### src/rtl/clk_div_ctrl.sv
// Runtime-programmable clock divider; new divisor/enable settings take effect only at a div_clk falling edge.
// Optional define CLK_DIV_CTRL_TICK_CNT_EN adds a free-running 16-bit tick counter output (tick_cnt).
//
// state    | meaning
// ---------+-----------------------------------------------------------------
// ST_IDLE  | divider stopped, div_clk low, commands update div_q directly
// ST_RUN   | divider running on div_q, ready for a new command
// ST_DRAIN | divider running on old div_q, pending command waits for fall
module clk_div_ctrl #(
  parameter int          CNT_W   = 32,
  parameter int unsigned DEF_DIV = 1
) (
  input  logic             clk,
  input  logic             rst,
  input  logic             cfg_valid,
  output logic             cfg_ready,
  input  logic [CNT_W-1:0] cfg_div,
  input  logic             cfg_en,
  output logic             div_clk,
  output logic             tick,
  output logic             busy,
  output logic             err
`ifdef CLK_DIV_CTRL_TICK_CNT_EN
  ,
  output logic [15:0]      tick_cnt
`endif
);

  typedef enum logic [1:0] {
    ST_IDLE  = 2'd0,
    ST_RUN   = 2'd1,
    ST_DRAIN = 2'd2
  } state_t;

  state_t           state;
  state_t           next_state;
  logic [CNT_W-1:0] counter;
  logic [CNT_W-1:0] div_q;
  logic [CNT_W-1:0] pend_div;
  logic             pend_en;
  logic             accept;
  logic             legal;
  logic             tc;

  assign accept = cfg_valid && cfg_ready;
  assign legal  = (cfg_div != '0);
  // div_q is never 0, so div_q-1 cannot wrap and counter stays below div_q.
  assign tc     = (state != ST_IDLE) && (counter == div_q - CNT_W'(1));

  always_ff @(posedge clk) begin
    if (rst) begin
      state <= ST_IDLE;
    end else begin
      state <= next_state;
    end
  end

  always_comb begin
    next_state = state;
    case (state)
      ST_IDLE: begin
        if (accept && legal && cfg_en) begin
          next_state = ST_RUN;
        end
      end
      ST_RUN: begin
        if (accept && legal) begin
          next_state = ST_DRAIN;
        end
      end
      ST_DRAIN: begin
        if (tc && div_clk) begin
          next_state = pend_en ? ST_RUN : ST_IDLE;
        end
      end
      default: next_state = ST_IDLE;
    endcase
  end

  always_comb begin
    busy      = (state != ST_IDLE);
    cfg_ready = (state != ST_DRAIN);
  end

  always_ff @(posedge clk) begin
    if (rst) begin
      counter  <= '0;
      div_q    <= CNT_W'(DEF_DIV);
      pend_div <= '0;
      pend_en  <= 1'b0;
      div_clk  <= 1'b0;
      tick     <= 1'b0;
      err      <= 1'b0;
    end else begin
      err  <= accept && !legal;
      tick <= 1'b0;
      case (state)
        ST_IDLE: begin
          counter <= '0;
          div_clk <= 1'b0;
          if (accept && legal) begin
            div_q <= cfg_div;
          end
        end
        ST_RUN: begin
          if (tc) begin
            div_clk <= ~div_clk;
            tick    <= 1'b1;
            counter <= '0;
          end else begin
            counter <= counter + CNT_W'(1);
          end
          if (accept && legal) begin
            pend_div <= cfg_div;
            pend_en  <= cfg_en;
          end
        end
        ST_DRAIN: begin
          if (tc) begin
            div_clk <= ~div_clk;
            tick    <= 1'b1;
            counter <= '0;
            // Only a falling toggle closes the period; that is when the new divisor is safe.
            if (div_clk && pend_en) begin
              div_q <= pend_div;
            end
          end else begin
            counter <= counter + CNT_W'(1);
          end
        end
        default: begin
          counter <= '0;
          div_clk <= 1'b0;
        end
      endcase
    end
  end

`ifdef CLK_DIV_CTRL_TICK_CNT_EN
  always_ff @(posedge clk) begin
    if (rst) begin
      tick_cnt <= 16'h0000;
    end else if (tc) begin
      tick_cnt <= tick_cnt + 16'h0001;
    end
  end
`endif

endmodule

### config.mk
export PLATFORM = ihp-sg13g2
export DESIGN_NAME = clk_div_ctrl
export DESIGN_NICKNAME = d
export VERILOG_FILES = /design/src/rtl/clk_div_ctrl.sv
export SDC_FILE = /design/constraint.sdc
export NUM_CORES = 1
export LEC_CHECK = 0
export ABC_AREA = 1
export BUFFER_PORTS_ARGS = -buffer_cell sg13g2_buf_2
export CAP_MARGIN = 10
export CORE_ASPECT_RATIO = 1.25
export CORE_UTILIZATION = 37
export CTS_BUF_LIST = sg13g2_buf_16
export CTS_CLUSTER_DIAMETER = 120
export DETAILED_ROUTE_END_ITERATION = 7
export SYNTH_ARGS = -nofsm -noshare
export SYNTH_HDL_FRONTEND = slang
export SYNTH_SLANG_ARGS = --single-unit
### constraint.sdc
create_clock -name clk -period 6.2 [get_ports clk]
set_input_delay 0.31 -clock clk [delete_from_list [all_inputs] [get_ports clk]]
set_output_delay 0.31 -clock clk [all_outputs]
set_load 0.05 [all_outputs]
# == Word-level counts from Yosys, hierarchy flattened ==
# Cells that the tools add are included.
# totals
regBits,102
input_bits,36
output_inout_bits,5
word_cells,50
# classes
n_addsub,2
n_eq_ne,10
n_mux,10
n_bitwise,2
n_reduce_logical,18
# ops
cell,count
$mux W32,3
$pmux W32 S2,1
$add A32 B1 Y32 const B,1
$eq A32 B32 Y1,1
$reduce_bool A32 Y1,1
$sub A32 B1 Y32 const B,1
$ne A2 B2 Y1 const B,7
$logic_and A1 B1 Y1,7
$mux W2,3
$pmux W2 S3,1
$reduce_and A4 Y1,1
$reduce_bool A2 Y1,2
$reduce_or A2 Y1,2
$reduce_and A3 Y1,1
$reduce_or A3 Y1,1
$eq A2 B1 Y1 const B,1
$eq A2 B2 Y1 const B,1
$logic_not A2 Y1,1
$mux W1,2
$not A1 Y1,2
$reduce_and A2 Y1,1
$logic_not A1 Y1,1

# == Depth between registers and ports, before layout ==
# Gate-level depths: netlist (run 1).
# logic_depth
ltp_word,6
depth_mapped,36
depth_no_buf,36

# == Worst setup path before layout (run 1) ==
# Ideal clock, no wire load.
# synth_path
kind,reg2reg
from,reg div_q[0]
to,reg div_q[8]
setup_ns,0.118
t_arrival_ns,2.710
required_time_ns,6.082
path_slack_ns,3.372
stages_incl_launch_ff,24
path_buffers,2
period_less_slack_ns,2.828
path_cell_list,dfrbpq_1 nor2_2 nand4_1 nor3_2 nand4_1 nor3_2 nand4_1 nor3_2 nand4_1 nor3_2 nand4_1 nor3_2 nand3_1 nand3_1 nand2_1 nor3_2 nand3_1 nand2_2 nand2_2 buf_8 buf_16 nand2_1 nand2_2 nor2_2
# synth_via
elab_chain_len,5
# synth_lines
element,line_no,rtl
start: declaration,38,logic [CNT_W-1:0] div_q;
start signal: assignment,88,div_q <= CNT_W'(DEF_DIV);
start signal: assignment,102,div_q <= cfg_div;
start signal: assignment,125,div_q <= pend_div;
$sub A32 B1 Y32,48,assign tc = (state != ST_IDLE) && (counter == div_q - CNT_W'(1));
$eq A32 B32 Y1,48,
$logic_and A1 B1 Y1,48,
$ne A2 B2 Y1 (no line),--,
$reduce_and A4 Y1 (no line),--,
# Every way passes these cells.
# A chain may end at the register's enable or synchronous reset.

# == Worst setup path in the final report (run 1) ==
# layout_path
from,reg div_q[0]
to,reg div_q[31]
# Same word-level chain as after synthesis.

==> flow_metrics.py, run 1 <==
metrics = {
    "critical_path": {
        "worst_setup_path_end_kind": "flop",
        "endpoint": "div_q[31]",
        "arrival_ns": 3.73,
        "critPathMaxFanout": 8,
        "ff2ff_path_depth": 23,
        "startpoint": "div_q[0]",
        "required_ns": 6.30,
        "worstReg2RegStart": "div_q[0]",
        "cp-start-kind": "flop",
        "crit_type": "flop to flop",
        "r2r_slack_ns": 2.57,
        "timing.rr.end": "div_q[31]",
    },
    "logic_synthesis": {
        "syn-mean-instance-area_um2": 13.9,
        "ys_seq_elements": 102,
        "synth.distinct_cells": 25,
        "yosysWarnings": 1,
        "seq_area_frac_synth_pct": 44.8,
        "syn_area_um2": 11100,
        "synthCells": 800,
    },
    "floorplanning": {
        "fp.coreArea_um2": 29200,
        "io_pins": 41,
        "chipWidth_um": 190,
        "dieArea_um2": 43600,
        "die_h_um": 229,
        "start_util_pct": 38.2,
        "taps": 0,
        "num_rows": 50,
    },
    "finish": {
        "drive_above_1_share_pct": 18.8,
        "utilization_pct": 44.3,
        "diodes": 0,
        "nFillCells": 1870,
        "nets": 1008,
        "syn_to_final_growth_pct": 16.1,
    },
    "routing": {
        "wl_per_cell_um": 17.5,
        "ant_nets": 0,
        "vias_per_cell": 5.10,
        "vias": 5000,
        "drc": 0,
        "drt-pass1-iter-count": 4,
        "first_iter_violations": 187,
        "drt_wl_total_mm": 17.1,
    },
    "timing": {
        "max_freq_mhz": 275,
        "tns_ns": 0,
        "grt_setup_unrepaired": "false",
        "setup_viol": 0,
        "fin_skew_ns": 0.00761,
        "finalCritPeriodShare_pct": 58.6,
        "whs_ns": 0.227,
        "slew_viol_final": 0,
        "drv_fanout": 1,
        "worst_pin_slew_ns": 0.370,
        "finalHoldViolations": 0,
        "layout_min_cycle_time_ns": 3.63,
        "relSlewSlack_pct": 85.3,
    },
    "grt": {
        "grt_max_degree": 17,
        "overflow": 0,
        "grt_usage_pct": 5.59,
        "grt_pass1_wl_mm": 28.9,
        "antenna_found_initial": 0,
        "first_global_vias": 5065,
    },
    "clock_tree": {
        "cts_buffers": 17,
        "root_buffer": "buf_16",
        "cts_tree": "built",
        "postCtsSetupRepairBufs": 0,
        "htree_levels": 4,
        "ctsResizeCount": 0,
        "clk_pin_slew_worst_paths_ns": 0.03,
        "clk_latency_ns": 0.22,
        "cts.sinks": 102,
        "clockBufferDepth": 2,
        "hold_buffers": 0,
    },
    "placement": {
        "place.gp.congestion": 0.498,
        "place_hpwl_mm": 13.8,
        "io_buffers": 40,
    },
    "outcome": {
        "status": "finished, violations left",
        "violations": "fanout limit",
    },
    "run": {
        "max-cap-violations": 0,
    },
    "min_path": {
        "hold_class": "primary input to flop",
    },
    "power_and_ir_drop": {
        "power_density_nw_per_um2": 138,
        "max-vdd-ir-drop_uv": 3120,
        "p_leak_nw": 1060,
    },
}
[synth_stat cells]
cell	n	area, um^2
nand2_1	126	914
dfrbpq_1	102	5000
inv_1	98	533
nor2_1	92	668
a21oi_1	71	644
nor2_2	67	729
nand2_2	51	555
o21ai_1	37	336
nor3_1	36	327
nand3_1	30	272
buf_1	18	131
xnor2_1	18	261
nor4_1	8	87.1
nand4_1	7	76.2
nor3_2	7	114
buf_2	5	45.4
buf_8	5	118
nor2b_1	5	45.4
xor2_1	5	72.6
nand2b_1	4	36.3
buf_16	3	136
inv_2	2	14.5
and3_1	1	12.7
buf_4	1	14.5
tiehi	1	7.26
[area by class of cell]
cell class	instances	area [um^2]	area share (%)
clock buffer	17	771	5.96
clock inverter	10	54.4	0.421
inverter	100	548	4.23
multi-input combinational	565	5150	39.8
sequential	102	5000	38.6
tie	102	740	5.72
timing repair buffer	84	682	5.27
[metal layers]
layer | part of all wire (%) | wire [um] | GRT usage, % | vias up
Metal1 | - | - | - | 2854
Metal2 | 60 | 10300 | 15.1 | 2110
Metal3 | 38 | 6570 | 8.03 | 36
Metal4 | 1.4 | 236 | 0 | 0
Metal5 | 0 | 0 | 0 | -
[cells by family after synthesis]
logic type,after synthesis,share of synthesized area (%)
xor+xnor,23,2.99
simple gates,434,34.4
other cells,1,0.0651
compound gates,108,8.79
buf+inv,132,8.90
flops,102,44.8
[worst min path at each step]
stage | start | end | slack [ns] | depth (start not counted)
after floorplan | pend_en | pend_en | 0.27 | 2
after detailed placement | pend_div[8] | pend_div[8] | 0.28 | 2
final | rst | state[1] | 0.23 | 2
after CTS | rst | state[1] | 0.22 | 2
after global placement | pend_div[6] | pend_div[6] | 0.28 | 2
after global routing | rst | state[1] | 0.21 | 2
[registers in the layout (all words and copies together) (netlist names)]
register and cells:
counter 32, div_clk 1, div_q 32, err 1
pend_div 32, pend_en 1, state 2, tick 1
[placed cells by master, fill, tap and decap left out]
cell and instances:
nor3_1 36, xnor2_1 18, nor2_2 67, and3_1 1
tiehi 102, nand2b_1 4, buf_2 40, a21oi_1 71
inv_2 2, nor2_1 92, inv_1 108, buf_16 17
nor3_2 7, nand2_1 126, nor2b_1 5, nand3_1 30
nor4_1 8, xor2_1 5, o21ai_1 37, nand4_1 7
dfrbpq_1 102, buf_1 44, nand2_2 51
[where the power goes]
part	internal (mW)	switching (mW)
Sequential	0.955	0.0182
Combinational	0.0787	0.140
Clock	0.400	0.198
Total	1.43	0.356
[through the flow]
step	worst slack, ns	cells	power [mW]	instance area [um^2]
4_1_cts	2.55	980	1.80	12900
3_3_place_gp	2.66	953	1.20	12100
6_report	2.57	980	1.79	12900
2_1_floorplan	3.37	901	1.17	11900
3_5_place_dp	2.55	953	1.20	12100
5_1_grt	2.16	980	1.86	12900
[worst max-delay path, cell delays in order, from the launching register on]
cell      delay, ns
dfrbpq_1       0.21
nor2_2         0.09
nand4_1        0.18
nor3_2         0.17
nand4_1        0.25
nor3_2         0.14
nand4_1        0.23
nor3_2         0.16
nand4_1        0.19
nor3_2         0.14
nand4_1        0.23
nor3_2         0.13
nand3_1        0.19
nand3_1        0.09
nand2_1        0.07
nor3_2         0.10
nand3_1        0.14
nand2_2        0.08
nand2_2        0.13
buf_1          0.20
buf_1          0.22
nand2_2        0.06
nand2_2        0.05
nor2_2         0.05
No activity file was read; power rests on OpenSTA's default activity.
==> run 2, diff against run 1 <==
--- a/config.mk
+++ b/config.mk
@@ -5,7 +5,7 @@
 export SDC_FILE = /design/constraint.sdc
 export NUM_CORES = 1
 export LEC_CHECK = 0
-export ABC_AREA = 1
+export ABC_AREA = 0
 export BUFFER_PORTS_ARGS = -buffer_cell sg13g2_buf_2
 export CAP_MARGIN = 10
 export CORE_ASPECT_RATIO = 1.25
==> constraint.sdc (replaced) <==
create_clock -name clk -period 3.2 [get_ports clk]
set_input_delay 0.16 -clock clk [delete_from_list [all_inputs] [get_ports clk]]
set_output_delay 0.16 -clock clk [all_outputs]
set_load 0.05 [all_outputs]
==> run 2 against run 1 <==
Worst hold slack got worse by 0.10 ns. Register-to-register slack got worse by 2.0 ns. Critical path depth fell by 13. The run still ends with fanout limit unresolved. Clock skew rose by 0.0021 ns. Setup slack got worse by 2.0 ns. Largest power group unchanged.
==> flow_metrics.py, run 2 <==
metrics = {
    "outcome": {
        "status": "finished, violations left",
        "violations": "fanout limit",
    },
    "grt": {
        "first_global_vias": 6574,
        "overflow": 0,
        "grt_usage_pct": 6.96,
        "grt_max_degree": 17,
        "antenna_found_initial": 0,
        "grt_pass1_wl_mm": 40.8,
    },
    "timing": {
        "setup_viol": 0,
        "grt_setup_unrepaired": "false",
        "fin_ws_ns": 0.595,
        "slew_viol_final": 0,
        "layout_min_cycle_time_ns": 2.61,
        "max_freq_mhz": 384,
        "fin_skew_ns": 0.00970,
        "whs_ns": 0.126,
        "finalCritPeriodShare_pct": 81.4,
        "tns_ns": 0,
        "worst_pin_slew_ns": 0.414,
        "finalHoldViolations": 0,
        "relSlewSlack_pct": 83.5,
        "drv_fanout": 1,
    },
    "finish": {
        "seq_area_um2": 5000,
        "nFillCells": 2211,
        "syn_to_final_growth_pct": 11.7,
        "largestRegisters": "counter: 32 flops, div_q: 32 flops, pend_div: 32 flops",
        "drive_above_1_share_pct": 9.43,
        "layout_common_cells": "149 x nand2_1, 104 x a21oi_1, 102 x dfrbpq_1, 102 x tiehi, 81 x nor3_1",
        "final_common_cell": "nand2_1",
        "diodes": 0,
        "nets": 1120,
        "multiInputGateArea_um2": 6770,
    },
    "placement": {
        "place.gp.congestion": 0.513,
        "place_ws_ns": 0.667,
        "place_hpwl_mm": 19.5,
        "io_buffers": 40,
    },
    "power_and_ir_drop": {
        "power_density_nw_per_um2": 227,
        "max-vdd-ir-drop_uv": 2900,
        "power_mw": 3.30,
        "p_leak_nw": 1310,
    },
    "logic_synthesis": {
        "seq_area_frac_synth_pct": 38.4,
        "synth_top_area_share_pct": 38.4,
        "synthCells": 925,
        "ys_seq_elements": 102,
        "synth_commonest_cells": "149 x nand2_1, 104 x a21oi_1, 102 x dfrbpq_1",
        "synthTopCellsByArea": "dfrbpq_1 38%, nand2_1 8.3%, a21oi_1 7.3%",
        "syn_area_um2": 13000,
        "synth.distinct_cells": 38,
        "syn-mean-instance-area_um2": 14.1,
        "yosysWarnings": 1,
        "yosys.cell_count.top_type": "nand2_1",
        "synth_top_area_cell": "dfrbpq_1",
        "synthFlopType": "dfrbpq_1",
    },
    "critical_path": {
        "startpoint": "div_q[6]",
        "worstReg2RegStart": "div_q[6]",
        "crit_family": "simple AND/OR/NAND/NOR gates",
        "critPathMaxFanout": 8,
        "endpoint": "div_q[22]",
        "slowest_delay_ns": 0.39,
        "crit_type": "flop to flop",
        "worst-path-stages": 10,
        "slowest_stage": "nand4_1",
        "arrival_ns": 2.69,
        "worst_setup_path_end_kind": "flop",
        "r2r_slack_ns": 0.59,
        "cp-start-kind": "flop",
        "crit_chain": "nor4_1 -> nand3_1 -> nor4_1 -> mux2_1 -> nor2_1 -> nand4_1 -> buf_1 -> buf_1 -> o21ai_1 -> nand3_1",
        "crit_buf_inv": 2,
        "timing.rr.end": "div_q[22]",
        "required_ns": 3.29,
        "ff2ff_path_depth": 10,
    },
    "routing": {
        "vias_per_cell": 6.10,
        "first_iter_violations": 464,
        "drt_wl_total_mm": 24.7,
        "drc": 0,
        "ant_nets": 0,
        "drt-pass1-iter-count": 6,
        "wl_per_cell_um": 22.6,
        "vias": 6656,
    },
    "floorplanning": {
        "io_pins": 41,
        "chipWidth_um": 203,
        "dieArea_um2": 49600,
        "fp.coreArea_um2": 34700,
        "start_util_pct": 37.4,
        "die_h_um": 245,
        "taps": 0,
        "num_rows": 55,
    },
    "clock_tree": {
        "clk_latency_ns": 0.22,
        "cts_buffers": 17,
        "hold_buffers": 0,
        "clockBufferDepth": 2,
        "htree_levels": 4,
        "clk_pin_slew_worst_paths_ns": 0.03,
        "cts_tree": "built",
        "ctsResizeCount": 0,
        "cts.sinks": 102,
        "root_buffer": "buf_16",
        "postCtsSetupRepairBufs": 0,
    },
    "min_path": {
        "hold_class": "primary input to flop",
    },
    "run": {
        "max-cap-violations": 0,
    },
}
==> run 2: cell families after synthesis <==
group                     after synthesis  synth area share (%)
muxes                                  13                  1.86
DFF                                   102                  38.4
AOI/OAI and AO/OA                     156                  11.2
buffers and inverters                 126                  9.41
other                                   1                0.0558
and+or+nand+nor                       475                  33.2
xor gates and xnor gates               52                  5.81
==> run 2: metrics by stage <==
step	instance area (um^2)	utilization [%]	std cells
floorplan	13700	-	1026
global placement	13700	39.4	1065
detailed placement	13700	39.4	1065
CTS	14500	41.8	1092
global route	14500	41.8	1092
finish	14500	41.8	1092
==> run 2: worst min path at each step <==
stage	to	from	cells after the start	slack (ns)
2_1_floorplan	err	cfg_valid	1	0.26
3_3_place_gp	pend_div[3]	pend_div[3]	2	0.29
3_5_place_dp	pend_div[19]	pend_div[19]	2	0.29
4_1_cts	pend_div[5]	cfg_div[5]	3	0.08
5_1_grt	pend_div[14]	cfg_div[14]	3	0.09
6_report	err	cfg_valid	2	0.13
==> run 2: layout make-up <==
| cell class | instances | area share (%) |
|---|---|---|
| clock buffer | 17 | 5.31 |
| clock inverter | 10 | 0.375 |
| inverter | 46 | 1.72 |
| multi-input combinational | 696 | 46.6 |
| sequential | 102 | 34.4 |
| tie | 102 | 5.10 |
| timing repair buffer | 119 | 6.46 |
==> run 2: power by group <==
group	switching (mW)	internal, mW
Clock	0.398	0.776
Sequential	0.0301	1.78
Combinational	0.196	0.115
==> run 2: worst reg2reg max path: stages (launching register included) <==
cell      delay, ns
dfrbpq_1       0.20
nor4_1         0.34
nand3_1        0.34
nor4_1         0.25
mux2_1         0.22
nor2_1         0.10
nand4_1        0.39
buf_1          0.24
buf_1          0.17
o21ai_1        0.13
nand3_1        0.09
==> run 2: layer usage <==
layer | up-vias | global-route usage (%) | routed length, um
Metal5 | - | 0 | 0
Metal4 | 0 | 0.359 | 1290
Metal3 | 222 | 10.0 | 10300
Metal2 | 2985 | 18.6 | 13100
Metal1 | 3449 | - | -
